### config.mk
export PLATFORM = ihp-sg13g2
export DESIGN_NAME = fft_iter_frame_scheduler_flat
export DESIGN_NICKNAME = d
export VERILOG_FILES = /design/src/rtl/fft_iter_frame_scheduler_if.sv /design/src/rtl/fft_iter_frame_scheduler.sv /design/src/flat_wrapper.sv
export SDC_FILE = /design/constraint.sdc
export NUM_CORES = 1
export LEC_CHECK = 0
export BUFFER_PORTS_ARGS = -buffer_cell sg13g2_buf_2
export CORE_MARGIN = 30
export CORE_UTILIZATION = 46
export CTS_BUF_LIST = sg13g2_buf_2 sg13g2_buf_4 sg13g2_buf_8
export DETAILED_ROUTE_END_ITERATION = 6
export PLACE_DENSITY_LB_ADDON = 0.3
export SETUP_SLACK_MARGIN = 0.2
export SLEW_MARGIN = 20
export SYNTH_ARGS = -nofsm -noshare
export SYNTH_HDL_FRONTEND = slang
export SYNTH_SLANG_ARGS = --single-unit
### constraint.sdc
create_clock -name clk_i -period 1.6 [get_ports clk_i]
set_clock_uncertainty 0.05 [all_clocks]
set_input_delay 0.32 -clock clk_i [delete_from_list [all_inputs] [get_ports clk_i]]
set_output_delay 0.32 -clock clk_i [all_outputs]
set_load 0.005 [all_outputs]
### src/rtl/fft_iter_frame_scheduler_if.sv
// rtl/fft_iter_frame_scheduler_if.sv - handshake, RAM-mux and core-control bundle for the FFT frame scheduler
interface fft_iter_frame_scheduler_if #(
  parameter int AddrWL = 5
);
  logic              in_valid;
  logic              in_ready;
  logic              mem_we;
  logic [AddrWL-1:0] mem_wr_addr;
  logic [AddrWL-1:0] mem_rd_addr;
  logic              mem_sel;
  logic              core_start;
  logic              core_en;
  logic              core_done;
  logic              out_valid;
  logic              out_ready;
  logic              out_last;
  logic              busy;
  logic              frame_done;
  logic              tmo_err;

  // scheduler side
  modport master (
    input  in_valid, core_done, out_ready,
    output in_ready, mem_we, mem_wr_addr, mem_rd_addr, mem_sel,
           core_start, core_en, out_valid, out_last, busy, frame_done, tmo_err
  );

  // environment side: sample source, FFT core and result sink
  modport slave (
    output in_valid, core_done, out_ready,
    input  in_ready, mem_we, mem_wr_addr, mem_rd_addr, mem_sel,
           core_start, core_en, out_valid, out_last, busy, frame_done, tmo_err
  );
endinterface

### src/rtl/fft_iter_frame_scheduler.sv
// rtl/fft_iter_frame_scheduler.sv - frame sequencer for the iterative in-place FFT: load, kick, compute, unload
module fft_iter_frame_scheduler #(
  parameter int N_POINTS = 32,
  parameter int AddrWL   = 5,
  parameter int TMO_CYC  = 4096,
  parameter int TmoWL    = 13
) (
  input  logic                         clk_i,
  input  logic                         rst_n_i,
  input  logic                         en_i,
  fft_iter_frame_scheduler_if.master   bus
);

  localparam logic [2:0] S_IDLE       = 3'd0;
  localparam logic [2:0] S_LOAD       = 3'd1;
  localparam logic [2:0] S_KICK       = 3'd2;
  localparam logic [2:0] S_COMPUTE    = 3'd3;
  localparam logic [2:0] S_UNLOAD_RD  = 3'd4;
  localparam logic [2:0] S_UNLOAD_OUT = 3'd5;

  localparam logic [AddrWL-1:0] CNT_LAST = AddrWL'(N_POINTS - 1);
  // Watchdog fires on the enabled COMPUTE cycle that would make the count reach TMO_CYC.
  localparam logic [TmoWL-1:0]  TMO_LAST = TmoWL'(TMO_CYC - 1);

  logic [2:0]        state_q, state_d;
  logic [AddrWL-1:0] ld_cnt_q, ld_cnt_d;
  logic [AddrWL-1:0] rd_cnt_q, rd_cnt_d;
  logic [TmoWL-1:0]  wdog_q, wdog_d;
  logic              tmo_err_q, tmo_err_d;
  logic              frame_done_q, frame_done_d;

  logic              in_ready_w;
  logic              out_valid_w;
  logic              in_hs;
  logic              out_hs;

  // Loading at bit-reversed addresses lets the in-place core emit natural order.
  function automatic logic [AddrWL-1:0] bit_reverse(input logic [AddrWL-1:0] idx);
    logic [AddrWL-1:0] rev;
    rev = '0;
    for (int i = 0; i < AddrWL; i++) begin
      rev[i] = idx[AddrWL-1-i];
    end
    return rev;
  endfunction

  assign in_ready_w  = en_i & (state_q == S_LOAD);
  assign out_valid_w = en_i & (state_q == S_UNLOAD_OUT);
  assign in_hs       = in_ready_w & bus.in_valid;
  assign out_hs      = out_valid_w & bus.out_ready;

  assign bus.in_ready    = in_ready_w;
  assign bus.mem_we      = in_hs;
  assign bus.mem_wr_addr = bit_reverse(ld_cnt_q);
  assign bus.mem_rd_addr = rd_cnt_q;
  // The core owns the RAM only while it is being kicked or is computing.
  assign bus.mem_sel     = (state_q == S_KICK) | (state_q == S_COMPUTE);
  assign bus.core_start  = en_i & (state_q == S_KICK);
  assign bus.core_en     = en_i & (state_q == S_COMPUTE);
  assign bus.out_valid   = out_valid_w;
  assign bus.out_last    = out_valid_w & (rd_cnt_q == CNT_LAST);
  assign bus.busy        = (state_q != S_IDLE);
  // A pending done pulse is held through EN=0 and delivered once enabled again.
  assign bus.frame_done  = en_i & frame_done_q;
  assign bus.tmo_err     = tmo_err_q;

  // Next-state and counter update; everything holds while EN is low.
  always_comb begin
    state_d      = state_q;
    ld_cnt_d     = ld_cnt_q;
    rd_cnt_d     = rd_cnt_q;
    wdog_d       = wdog_q;
    tmo_err_d    = tmo_err_q;
    frame_done_d = frame_done_q;
    if (en_i) begin
      frame_done_d = 1'b0;
      case (state_q)
        S_IDLE: begin
          state_d = S_LOAD;
        end
        S_LOAD: begin
          if (in_hs) begin
            if (ld_cnt_q == CNT_LAST) begin
              ld_cnt_d = '0;
              state_d  = S_KICK;
            end else begin
              ld_cnt_d = ld_cnt_q + 1'b1;
            end
          end
        end
        S_KICK: begin
          wdog_d  = '0;
          state_d = S_COMPUTE;
        end
        S_COMPUTE: begin
          // Completion is checked first so it wins over a simultaneous timeout.
          if (bus.core_done) begin
            state_d = S_UNLOAD_RD;
          end else if (wdog_q == TMO_LAST) begin
            wdog_d    = wdog_q + 1'b1;
            tmo_err_d = 1'b1;
            state_d   = S_IDLE;
          end else begin
            wdog_d = wdog_q + 1'b1;
          end
        end
        S_UNLOAD_RD: begin
          state_d = S_UNLOAD_OUT;
        end
        S_UNLOAD_OUT: begin
          if (out_hs) begin
            if (rd_cnt_q == CNT_LAST) begin
              rd_cnt_d     = '0;
              frame_done_d = 1'b1;
              state_d      = S_LOAD;
            end else begin
              rd_cnt_d = rd_cnt_q + 1'b1;
              state_d  = S_UNLOAD_RD;
            end
          end
        end
        default: begin
          state_d = S_IDLE;
        end
      endcase
    end
  end

  // State register with synchronous active-low reset; reset aborts any frame in flight.
  always_ff @(posedge clk_i) begin
    if (!rst_n_i) begin
      state_q      <= S_IDLE;
      ld_cnt_q     <= '0;
      rd_cnt_q     <= '0;
      wdog_q       <= '0;
      tmo_err_q    <= 1'b0;
      frame_done_q <= 1'b0;
    end else begin
      state_q      <= state_d;
      ld_cnt_q     <= ld_cnt_d;
      rd_cnt_q     <= rd_cnt_d;
      wdog_q       <= wdog_d;
      tmo_err_q    <= tmo_err_d;
      frame_done_q <= frame_done_d;
    end
  end

endmodule

### src/flat_wrapper.sv
// flat-port wrapper written by rule: the top's interface ports become plain ports
module fft_iter_frame_scheduler_flat 
#(
  parameter int N_POINTS = 32,
  parameter int AddrWL   = 5,
  parameter int TMO_CYC  = 4096,
  parameter int TmoWL    = 13
)
  (clk_i, rst_n_i, en_i, bus_in_valid, bus_core_done, bus_out_ready, bus_in_ready, bus_mem_we, bus_mem_wr_addr, bus_mem_rd_addr, bus_mem_sel, bus_core_start, bus_core_en, bus_out_valid, bus_out_last, bus_busy, bus_frame_done, bus_tmo_err);
  fft_iter_frame_scheduler_if #(.AddrWL(AddrWL)) bus_i ();
  input  logic clk_i;
  input  logic rst_n_i;
  input  logic en_i;
  input wire logic [$bits(bus_i.in_valid)-1:0] bus_in_valid;
  input wire logic [$bits(bus_i.core_done)-1:0] bus_core_done;
  input wire logic [$bits(bus_i.out_ready)-1:0] bus_out_ready;
  output wire logic [$bits(bus_i.in_ready)-1:0] bus_in_ready;
  output wire logic [$bits(bus_i.mem_we)-1:0] bus_mem_we;
  output wire logic [$bits(bus_i.mem_wr_addr)-1:0] bus_mem_wr_addr;
  output wire logic [$bits(bus_i.mem_rd_addr)-1:0] bus_mem_rd_addr;
  output wire logic [$bits(bus_i.mem_sel)-1:0] bus_mem_sel;
  output wire logic [$bits(bus_i.core_start)-1:0] bus_core_start;
  output wire logic [$bits(bus_i.core_en)-1:0] bus_core_en;
  output wire logic [$bits(bus_i.out_valid)-1:0] bus_out_valid;
  output wire logic [$bits(bus_i.out_last)-1:0] bus_out_last;
  output wire logic [$bits(bus_i.busy)-1:0] bus_busy;
  output wire logic [$bits(bus_i.frame_done)-1:0] bus_frame_done;
  output wire logic [$bits(bus_i.tmo_err)-1:0] bus_tmo_err;
  assign bus_i.in_valid = bus_in_valid;
  assign bus_i.core_done = bus_core_done;
  assign bus_i.out_ready = bus_out_ready;
  assign bus_in_ready = bus_i.in_ready;
  assign bus_mem_we = bus_i.mem_we;
  assign bus_mem_wr_addr = bus_i.mem_wr_addr;
  assign bus_mem_rd_addr = bus_i.mem_rd_addr;
  assign bus_mem_sel = bus_i.mem_sel;
  assign bus_core_start = bus_i.core_start;
  assign bus_core_en = bus_i.core_en;
  assign bus_out_valid = bus_i.out_valid;
  assign bus_out_last = bus_i.out_last;
  assign bus_busy = bus_i.busy;
  assign bus_frame_done = bus_i.frame_done;
  assign bus_tmo_err = bus_i.tmo_err;
  fft_iter_frame_scheduler #(.N_POINTS(N_POINTS), .AddrWL(AddrWL), .TMO_CYC(TMO_CYC), .TmoWL(TmoWL)) u_core (.clk_i(clk_i), .rst_n_i(rst_n_i), .en_i(en_i), .bus(bus_i));
endmodule
==> impl_metrics.tcl, run 1 <==
set metrics [dict create \
    cpPeakStageDelay_ns 0.17 \
    worstPathMaxFanout 8 \
    die_h_um 142 \
    p_total_mw 1.27 \
    p_int_mw 1.08 \
    cts-buffers-inserted 5 \
    yosysUniqueCellTypes 33 \
    nets 275 \
    max_freq_mhz 744 \
    synth_comb_area_leader "simple AND/OR/NAND/NOR gates" \
    fin_ws_ns 0.256 \
    clkPwrFrac_pct 20.5 \
    tap-cell-count 0 \
    slowest_stage "nor2b_1" \
    power-per-cell-area_mw_per_mm2 352 \
    pre_cts_ws_ns 0.197 \
    power.switching_mw 0.185 \
    final.setup.tns_ns 0 \
    cp-end-kind "output port" \
    crit_top_cell "buf_2" \
    cts_root_buf "buf_4" \
    gp_congestion 0.475 \
    ys_ff_latch 28 \
    initialDrtViolationCount 113 \
    synthTopCellsByArea "dfrbpq_1 (44%), nor2_1 (5.1%), nand4_1 (4.9%)" \
    hold_violations 0 \
    final_cell_mix "tiehi (28), buf_2 (27), dfrbpq_1 (26)" \
    htree_levels 2 \
    dp_cells 258 \
    ys.flop_type "dfrbpq_1" \
    yosysTopAreaCell "dfrbpq_1" \
    muxShareOfSynthArea_pct 1.23 \
    swShare_pct 14.6 \
    slew_viol_final 0 \
    post_drt_via_cell_ratio 5.73 \
    drcViolationCount 0 \
    post-route-min-period_ns 1.34 \
    antenna_cells 0 \
    synth_top_area_share_pct 44.1 \
    peakVddDrop_mv 3.67 \
    clk_pin_slew_ns 0.05 \
    hpwlAfterDp_um 4630 \
    vias 1529 \
    worstMarginPinSlew_ns 0.206 \
    syn_inst 205 \
    power_frac_comb_pct 4.4 \
    detail-route-antenna-nets 0 \
    cp.required_ns 1.23 \
    synthSimpleGateAreaFrac_pct 31.5 \
    drv_fanout 0 \
    max-cap-violations 0 \
    start_kind "input pin" \
    layout.cells.non_filler 267 \
    grt_pass1_wl_um 9390 \
    maxSlewHeadroom_pct 91.8 \
    clock_latency_ns 0.20 \
    ys_seq_area_share_pct 44.1 \
    grt_max_degree 9 \
    syn_area_per_cell_um2 15.2 \
    die-area_mm2 0.0202 \
    avgRoutedWirePerCell_um 22.5 \
    grt_antenna_before_repair 0 \
    synth_area_mm2 0.00311 \
    cp_data_arrival_time_ns 0.97 \
    core_mm2 0.00648 \
    ios 26 \
    status "complete, no violations" \
    finalSetupViolations 0 \
    p_leak_nw 192 \
    start_util_pct 48.0 \
    n_fill_cell 370 \
    crit_path_cell_trace "buf_2 > buf_1 > nor2b_1 > nand3_1 > inv_1 > buf_2" \
    cts.sinks 28 \
    synth-xor-area-share_pct 3.74 \
    gr-total-overflow 0 \
    register_area_mm2 0.00138 \
    p_seq_share_pct 75.1 \
    finalWirelength_um 6010 \
    cts_tree "done" \
    rsz0062_at_grt "true" \
    layout_commonest_cell "tiehi" \
    hold_class "flop to flop" \
    area_delta_synth_final_pct 15.6 \
    drt-pass1-iter-count 4 \
    synth_compound_area_share_pct 11.5 \
    rows 21 \
    clk_path_buf_depth 2 \
    grt_pass1_vias 1508 \
    die_x_um 142 \
    final_layout_size_suffix_gt1_share_pct 15.0 \
    port_buffers 25 \
    crit_type "input pin to output port" \
    multi_input_area_mm2 0.00151 \
    grt_usage_pct 4.15 \
    synth-warning-count 1 \
    fin_crit_sh_pct 84.0 \
]
[metrics by stage]
step / hold slack [ns] / area [um2] / utilization (%)
floorplan: 0.222 / 3300 / -
global placement: 0.232 / 3470 / 53.6
detailed placement: 0.235 / 3470 / 53.6
CTS: 0.250 / 3560 / 55.0
global route: 0.258 / 3590 / 55.5
finish: 0.245 / 3590 / 55.5
[cell usage after synthesis (3+ instances only)]
master,instances
dfrbpq_1,28
nor2_1,22
a21oi_1,16
inv_1,14
nand4_1,14
and2_1,13
o21ai_1,13
nand2_1,11
nand3_1,11
buf_1,6
nand3b_1,6
nor2b_1,6
xnor2_1,6
a221oi_1,4
nor4_1,4
and4_1,3
buf_8,3
nand2b_1,3
[critical path, delay by kind of cell]
family / cells / cell delay, ns
buffers and inverters: 4 / 0.34
AND/OR/NAND/NOR: 2 / 0.32
[power groups by stage]
stage          Clock [mW]  Sequential (mW)  Combinational (mW)
3_3_place_gp            0            0.965              0.0531
2_1_floorplan           0            0.962              0.0393
4_1_cts             0.268            0.950              0.0542
5_1_grt             0.289            0.950              0.0624
6_report            0.260            0.951              0.0558
3_5_place_dp            0            0.965              0.0539
[cell families after synthesis]
kind of cell	after synthesis
AO/OA/AOI/OAI	36
AND/OR/NAND/NOR	103
flip-flops	28
XOR/XNOR	8
other	1
multiplexers	2
buffers and inverters	27
[cell type report]
cell class                 instances  area share (%)
multi-input combinational        149            41.9
sequential                        28            38.3
timing repair buffer              43            10.0
tie                               28            5.65
inverter                          14            2.12
clock buffer                       5            2.02
[flip-flops by register name, summed over array words and instances (netlist names)]
name                    flops
u_core.bus.mem_rd_addr      5
u_core.bus.tmo_err          1
u_core.frame_done_q         1
u_core.state_q              3
u_core.wdog_q              13
u_core.ld_cnt_q             5
[final timing paths]
| kind | start | to | slack [ns] | cells past startpoint |
|---|---|---|---|---|
| max | en_i | bus_mem_we | 0.26 | 6 |
| min | u_core.bus.tmo_err$_SDFFE_PN0P_ | u_core.bus.tmo_err$_SDFFE_PN0P_ | 0.24 | 2 |
| max reg2reg | u_core.wdog_q[0]$_SDFFE_PN0P_ | u_core.wdog_q[11]$_SDFFE_PN0P_ | 0.30 | 5 |
| min reg2reg | u_core.bus.tmo_err$_SDFFE_PN0P_ | u_core.bus.tmo_err$_SDFFE_PN0P_ | 0.24 | 2 |
[metal layers]
layer / wire length [um] / track usage [%] / up-vias
Metal4: 68 / 0 / 0
Metal3: 2350 / 5.81 / 20
Metal1: - / - / 831
Metal2: 3590 / 11.4 / 678
Metal5: 0 / 0 / -
[timing repair]
action                     CTS  global route
hold buffers                 0             0
setup endpoints to repair    1             3
setup buffers                1             3
pin swaps                    0             3
gates resized for setup      1             4
Note: power is estimated with default switching activity, not from simulation.
==> run 2, diff against run 1 <==
--- a/config.mk
+++ b/config.mk
@@ -5,6 +5,7 @@
 export SDC_FILE = /design/constraint.sdc
 export NUM_CORES = 1
 export LEC_CHECK = 0
+export ABC_AREA = 1
 export BUFFER_PORTS_ARGS = -buffer_cell sg13g2_buf_2
 export CORE_MARGIN = 30
 export CORE_UTILIZATION = 46
==> constraint.sdc (replaced) <==
create_clock -name clk_i -period 1.3 [get_ports clk_i]
set_clock_uncertainty 0.05 [all_clocks]
set_input_delay 0.26 -clock clk_i [delete_from_list [all_inputs] [get_ports clk_i]]
set_output_delay 0.26 -clock clk_i [all_outputs]
set_load 0.005 [all_outputs]
==> run 2 against run 1 <==
Compared with the run above:
- sequential power is 25% higher
- global-route usage grew 0.11 points
- worst setup slack got worse by 0.42 ns
- clock-buffer cell count grew 2
- clock power rose by 38%
- worst hold slack about the same
- the flow now finishes with violations (setup timing)
==> impl_metrics.tcl, run 2 <==
set metrics [dict create \
    status "finished, violations left" \
    violations "setup timing" \
    final_cell_mix "buf_1 (58), buf_2 (46), tiehi (28)" \
    layout_commonest_cell "buf_1" \
    die-area_mm2 0.0187 \
    power-per-cell-area_mw_per_mm2 430 \
    grtUsagemetal2_pct 12.3 \
    synth_most_common_cell "dfrbpq_1" \
    grt_pass1_wl_um 9270 \
    max-cap-violations 0 \
    die_h_um 137 \
    cp.required_ns 1.33 \
    gp_congestion 0.489 \
    largest_register_ffs 13 \
    p_total_mw 1.81 \
    cp-end-kind "flop" \
    netlist_top_cells_count "dfrbpq_1 (28), inv_1 (23), nand2_1 (23), nor2_1 (23), a21oi_1 (18)" \
    synth-warning-count 1 \
    p_leak_nw 124 \
    busiest_layer "Metal2" \
    synthTopCellsByArea "dfrbpq_1 (50%), nand2_1 (6.1%), nor2_1 (6.1%)" \
    grt_pass1_vias 1557 \
    crit_type "flop to flop" \
    ctsHoldBuffers 0 \
    final_layout_size_suffix_gt1_share_pct 39.9 \
    fin_ws_ns -0.163 \
    nets 334 \
    clk_pin_slew_ns 0.05 \
    initialDrtViolationCount 68 \
    finalWirelength_um 6440 \
    syn_inst 188 \
    detail-route-antenna-nets 0 \
    p_seq_share_pct 65.6 \
    hold_class "flop to flop" \
    clk_path_buf_depth 2 \
    grt_antenna_before_repair 0 \
    hpwlAfterDp_um 4120 \
    slew_viol_final 0 \
    cts_tree "done" \
    post_drt_via_cell_ratio 5.05 \
    htree_levels 2 \
    yosysTopAreaCell "dfrbpq_1" \
    ys_ff_latch 28 \
    drt-pass1-iter-count 4 \
    post-route-min-period_ns 1.46 \
    syn_area_per_cell_um2 14.5 \
    peakVddDrop_mv 2.70 \
    vias 1656 \
    area_delta_synth_final_pct 54.6 \
    finish.instance_area_mm2 0.00421 \
    power.switching_mw 0.328 \
    rsz0062_at_grt "true" \
    cts-buffers-inserted 5 \
    maxSlewHeadroom_pct 92.4 \
    tap-cell-count 0 \
    yosysUniqueCellTypes 23 \
    worstPathMaxFanout 4 \
    die_x_um 137 \
    rows 20 \
    finalSetupViolations 6 \
    clkPwrFrac_pct 19.9 \
    core_mm2 0.00577 \
    cts.sinks 28 \
    start_kind "flop" \
    gr-total-overflow 0 \
    ys_seq_area_share_pct 50.4 \
    ys.flop_type "dfrbpq_1" \
    max_freq_mhz 684 \
    dpl_cell_area_mm2 0.00340 \
    use_metal3_pct 5.56 \
    grt_usage_pct 4.26 \
    power_frac_comb_pct 14.5 \
    ios 26 \
    p_int_mw 1.48 \
    cp_data_arrival_time_ns 1.49 \
    avgRoutedWirePerCell_um 19.6 \
    synth_top_area_share_pct 50.4 \
    hold_violations 0 \
    port_buffers 25 \
    synth_area_mm2 0.00272 \
    drcViolationCount 0 \
    swShare_pct 18.1 \
    worstMarginPinSlew_ns 0.190 \
    cts_root_buf "buf_4" \
    drv_fanout 0 \
    use_metal4_pct 0 \
    utilization_pct 72.9 \
    top_register "u_core.wdog_q" \
    fin_crit_sh_pct 113 \
    grt_max_degree 9 \
    clock_latency_ns 0.20 \
    start_util_pct 47.2 \
    antenna_cells 0 \
]
run 2: stage by stage:
step | setup WS, ns | std cells | hold WS (ns) | setup TNS, ns
6_report | -0.163 | 328 | 0.244 | -0.515
5_1_grt | -0.253 | 328 | 0.275 | -1.76
4_1_cts | -0.0669 | 313 | 0.253 | -0.245
3_5_place_dp | -0.111 | 272 | 0.234 | -0.335
3_3_place_gp | -0.0632 | 272 | 0.232 | -0.208
2_1_floorplan | -0.0508 | 215 | 0.215 | -0.158
run 2: metal layers:
layer,up-vias,wire [um]
Metal5,-,16
Metal4,2,346
Metal1,887,-
Metal3,55,2250
Metal2,712,3830
run 2: final cells by class:
class | instances | area [um2]
clock buffer | 7 | 90.7
fill | 266 | 1560
inverter | 27 | 189
multi-input combinational | 128 | 1340
sequential | 28 | 1390
tie | 28 | 203
timing repair buffer | 110 | 1000
run 2: worst max-delay path, stage by stage, from the launching register on:
cell      delay, ns
dfrbpq_2       0.21
inv_4          0.03
nor3_2         0.12
inv_2          0.06
nor2_2         0.07
nand2_2        0.07
nor2b_2        0.07
nand2_2        0.07
nor2b_2        0.07
nand2_2        0.06
nor2b_2        0.07
nor2_2         0.04
nor2_2         0.10
nand2_2        0.09
nand2_1        0.05
nor2b_2        0.11
run 2: path summary, 6_finish.rpt:
path	start	to	slack [ns]	depth (start not counted)
max	u_core.state_q[0]$_SDFFE_PN0P_	u_core.state_q[0]$_SDFFE_PN0P_	-0.16	15
min	u_core.bus.tmo_err$_SDFFE_PN0P_	u_core.bus.tmo_err$_SDFFE_PN0P_	0.24	2
max reg2reg	u_core.state_q[0]$_SDFFE_PN0P_	u_core.state_q[0]$_SDFFE_PN0P_	-0.16	15
min reg2reg	u_core.bus.tmo_err$_SDFFE_PN0P_	u_core.bus.tmo_err$_SDFFE_PN0P_	0.24	2
run 2: kinds of logic (layout without fill, tap and decap cells):
| group | Yosys count | after routing | synth area share (%) |
|---|---|---|---|
| simple gates | 98 | 98 | 32.0 |
| buf+inv | 31 | 144 | 6.87 |
| flops | 28 | 28 | 50.4 |
| other cells | 1 | 28 | 0.267 |
| compound gates | 30 | 30 | 10.5 |
run 2: power by group through the flow:
stage	clock (mW)	combinational, mW	sequential (mW)
after floorplan	0	0.0933	1.20
after CTS	0.372	0.218	1.19
after global placement	0	0.158	1.20
final	0.360	0.263	1.19
after detailed placement	0	0.158	1.20
after global routing	0.398	0.280	1.19
run 2: what timing repair did:
action	CTS	global route
setup endpoints to repair	31	36
gates resized for setup	60	25
cloned	0	0
hold endpoints to repair	0	0
pin swaps	20	15
setup buffers	34	15
==> run 3, diff against run 2 <==
--- a/config.mk
+++ b/config.mk
@@ -5,7 +5,6 @@
 export SDC_FILE = /design/constraint.sdc
 export NUM_CORES = 1
 export LEC_CHECK = 0
-export ABC_AREA = 1
 export BUFFER_PORTS_ARGS = -buffer_cell sg13g2_buf_2
 export CORE_MARGIN = 30
 export CORE_UTILIZATION = 46
==> run 3 against run 2 <==
Compared with the run above:
- the flow now finishes without violations
- global-route usage is 0.11 points higher
- critical path depth decreased by 11
- via count is 3.0% higher
- non-clock buffer count is 27 lower
- design area down 2.1%
- critical path type is now flop to output port
- largest cell class is now multi-input gates
- highest routed layer unchanged
==> impl_metrics.tcl, run 3 (synthesized netlist as in run 1, its figures left out) <==
set metrics [dict create \
    status "complete, no violations" \
    gp_congestion 0.474 \
    pre_cts_ws_ns 0.0754 \
    cp_data_arrival_time_ns 0.91 \
    rows 21 \
    max-cap-violations 0 \
    start_kind "flop" \
    crit_path_cell_trace "nand4_1 > nor4_2 > and2_1 > buf_2" \
    vias 1705 \
    finalSetupViolations 0 \
    crit_type "flop to output port" \
    r2r_cells 7 \
    p_leak_nw 168 \
    gr-total-overflow 0 \
    grt_antenna_before_repair 0 \
    drv_fanout 0 \
    finalWirelength_um 6760 \
    cts_root_buf "buf_4" \
    holdPathStages 3 \
    grt_pass1_wl_um 9910 \
    hpwlAfterDp_um 4500 \
    die_h_um 142 \
    maxSlewHeadroom_pct 92.8 \
    n_fill_cell 347 \
    port_buffers 25 \
    clock_latency_ns 0.20 \
    worstMarginPinSlew_ns 0.181 \
    cp-end-kind "output port" \
    final_layout_size_suffix_gt1_share_pct 26.1 \
    utilization_pct 63.6 \
    cts.sinks 28 \
    dpl_cell_area_mm2 0.00354 \
    power-per-cell-area_mw_per_mm2 391 \
    drt-pass1-iter-count 4 \
    clk_path_buf_depth 2 \
    largest_register_ffs 13 \
    cts-buffers-inserted 5 \
    peakVddDrop_mv 3.06 \
    grt_max_degree 9 \
    cpPeakStageDelay_ns 0.19 \
    final.setup.tns_ns 0 \
    initialDrtViolationCount 85 \
    cp.required_ns 0.99 \
    slew_viol_final 0 \
    worstPathMaxFanout 2 \
    detail-route-antenna-nets 0 \
    finish.instance_area_mm2 0.00412 \
    antenna_cells 0 \
    avgRoutedWirePerCell_um 22.0 \
    die_x_um 142 \
    post_drt_via_cell_ratio 5.55 \
    area_delta_synth_final_pct 32.5 \
    fin_crit_sh_pct 93.5 \
    fin_ws_ns 0.0840 \
    final_cell_mix "buf_1 (40), buf_2 (35), tiehi (28)" \
    slowest_stage "dfrbpq_2" \
    top_register "u_core.wdog_q" \
    htree_levels 2 \
    ios 26 \
    cts_tree "done" \
    hold_violations 0 \
    grt_pass1_vias 1614 \
    layout_commonest_cell "buf_1" \
    nets 315 \
    max_freq_mhz 822 \
    rsz0062_at_grt "true" \
    die-area_mm2 0.0202 \
    drcViolationCount 0 \
    hold_class "input pin to flop" \
    core_mm2 0.00648 \
    tap-cell-count 0 \
    clk_pin_slew_ns 0.05 \
    start_util_pct 48.0 \
    grt_usage_pct 4.38 \
    post-route-min-period_ns 1.22 \
]
[run 3: changes by cell type in the layout (fill, tap and decap cells not counted), moves of 10 or more]
cell	previous run	this run
and2_1	1	11
buf_1	58	40
buf_2	46	35
nand2_2	13	2
nand4_1	2	14
nor3_2	13	2
[run 3: where the power goes]
part	internal [mW]	switching (mW)	total [mW]
sequential	1.17	0.00540	1.17
combinational	0.0544	0.0627	0.117
clock	0.142	0.177	0.320
total	1.36	0.245	1.61
[run 3: repair_timing]
item,in CTS,in global routing
hold buffers,0,0
gates resized for setup,24,27
setup buffers,27,8
endpoints found under the setup margin,24,32
pin swaps,14,19
[run 3: path summary, 6_finish.rpt]
kind	from	end	slack, ns
max	u_core.bus.mem_rd_addr[3]$_SDFFE_PN0P_	bus_out_last	0.08
min	bus_out_ready	u_core.frame_done_q$_SDFFE_PN0P_	0.23
max reg2reg	u_core.state_q[0]$_SDFFE_PN0P_	u_core.wdog_q[0]$_SDFFE_PN0P_	0.11
min reg2reg	u_core.bus.tmo_err$_SDFFE_PN0P_	u_core.bus.tmo_err$_SDFFE_PN0P_	0.26
[run 3: layout make-up]
type	count	area (um2)	area share (%)
multi-input cells	149	1570	38.2
flip-flops and latches	28	1390	33.7
tie cells	28	203	4.93
repair buffers	83	791	19.2
inverters	14	88.9	2.16
clock buffers	5	72.6	1.76
[run 3: routing by layer]
layer / GRT usage, % / part of all wire, % / wire length [um] / vias up
Metal3: 6.13 / 38 / 2600 / 38
Metal5: 0 / 0.089 / 6 / -
Metal2: 12.0 / 58 / 3950 / 755
Metal1: - / - / - / 910
Metal4: 0 / 3.0 / 200 / 2
[run 3: per-stage QoR]
step / hold WS, ns / power, mW / cells
6_report: 0.233 / 1.61 / 307
5_1_grt: 0.223 / 1.66 / 307
4_1_cts: 0.217 / 1.58 / 299
3_5_place_dp: 0.237 / 1.25 / 267
3_3_place_gp: 0.239 / 1.25 / 267
2_1_floorplan: 0.222 / 1.24 / 232
[run 3: critical path: cells and delay by family (launching register included)]
| kind | cells | cell delay, ns |
|---|---|---|
| and+or+nand+nor | 3 | 0.44 |
| buffers and inverters | 1 | 0.08 |
| DFF | 1 | 0.19 |
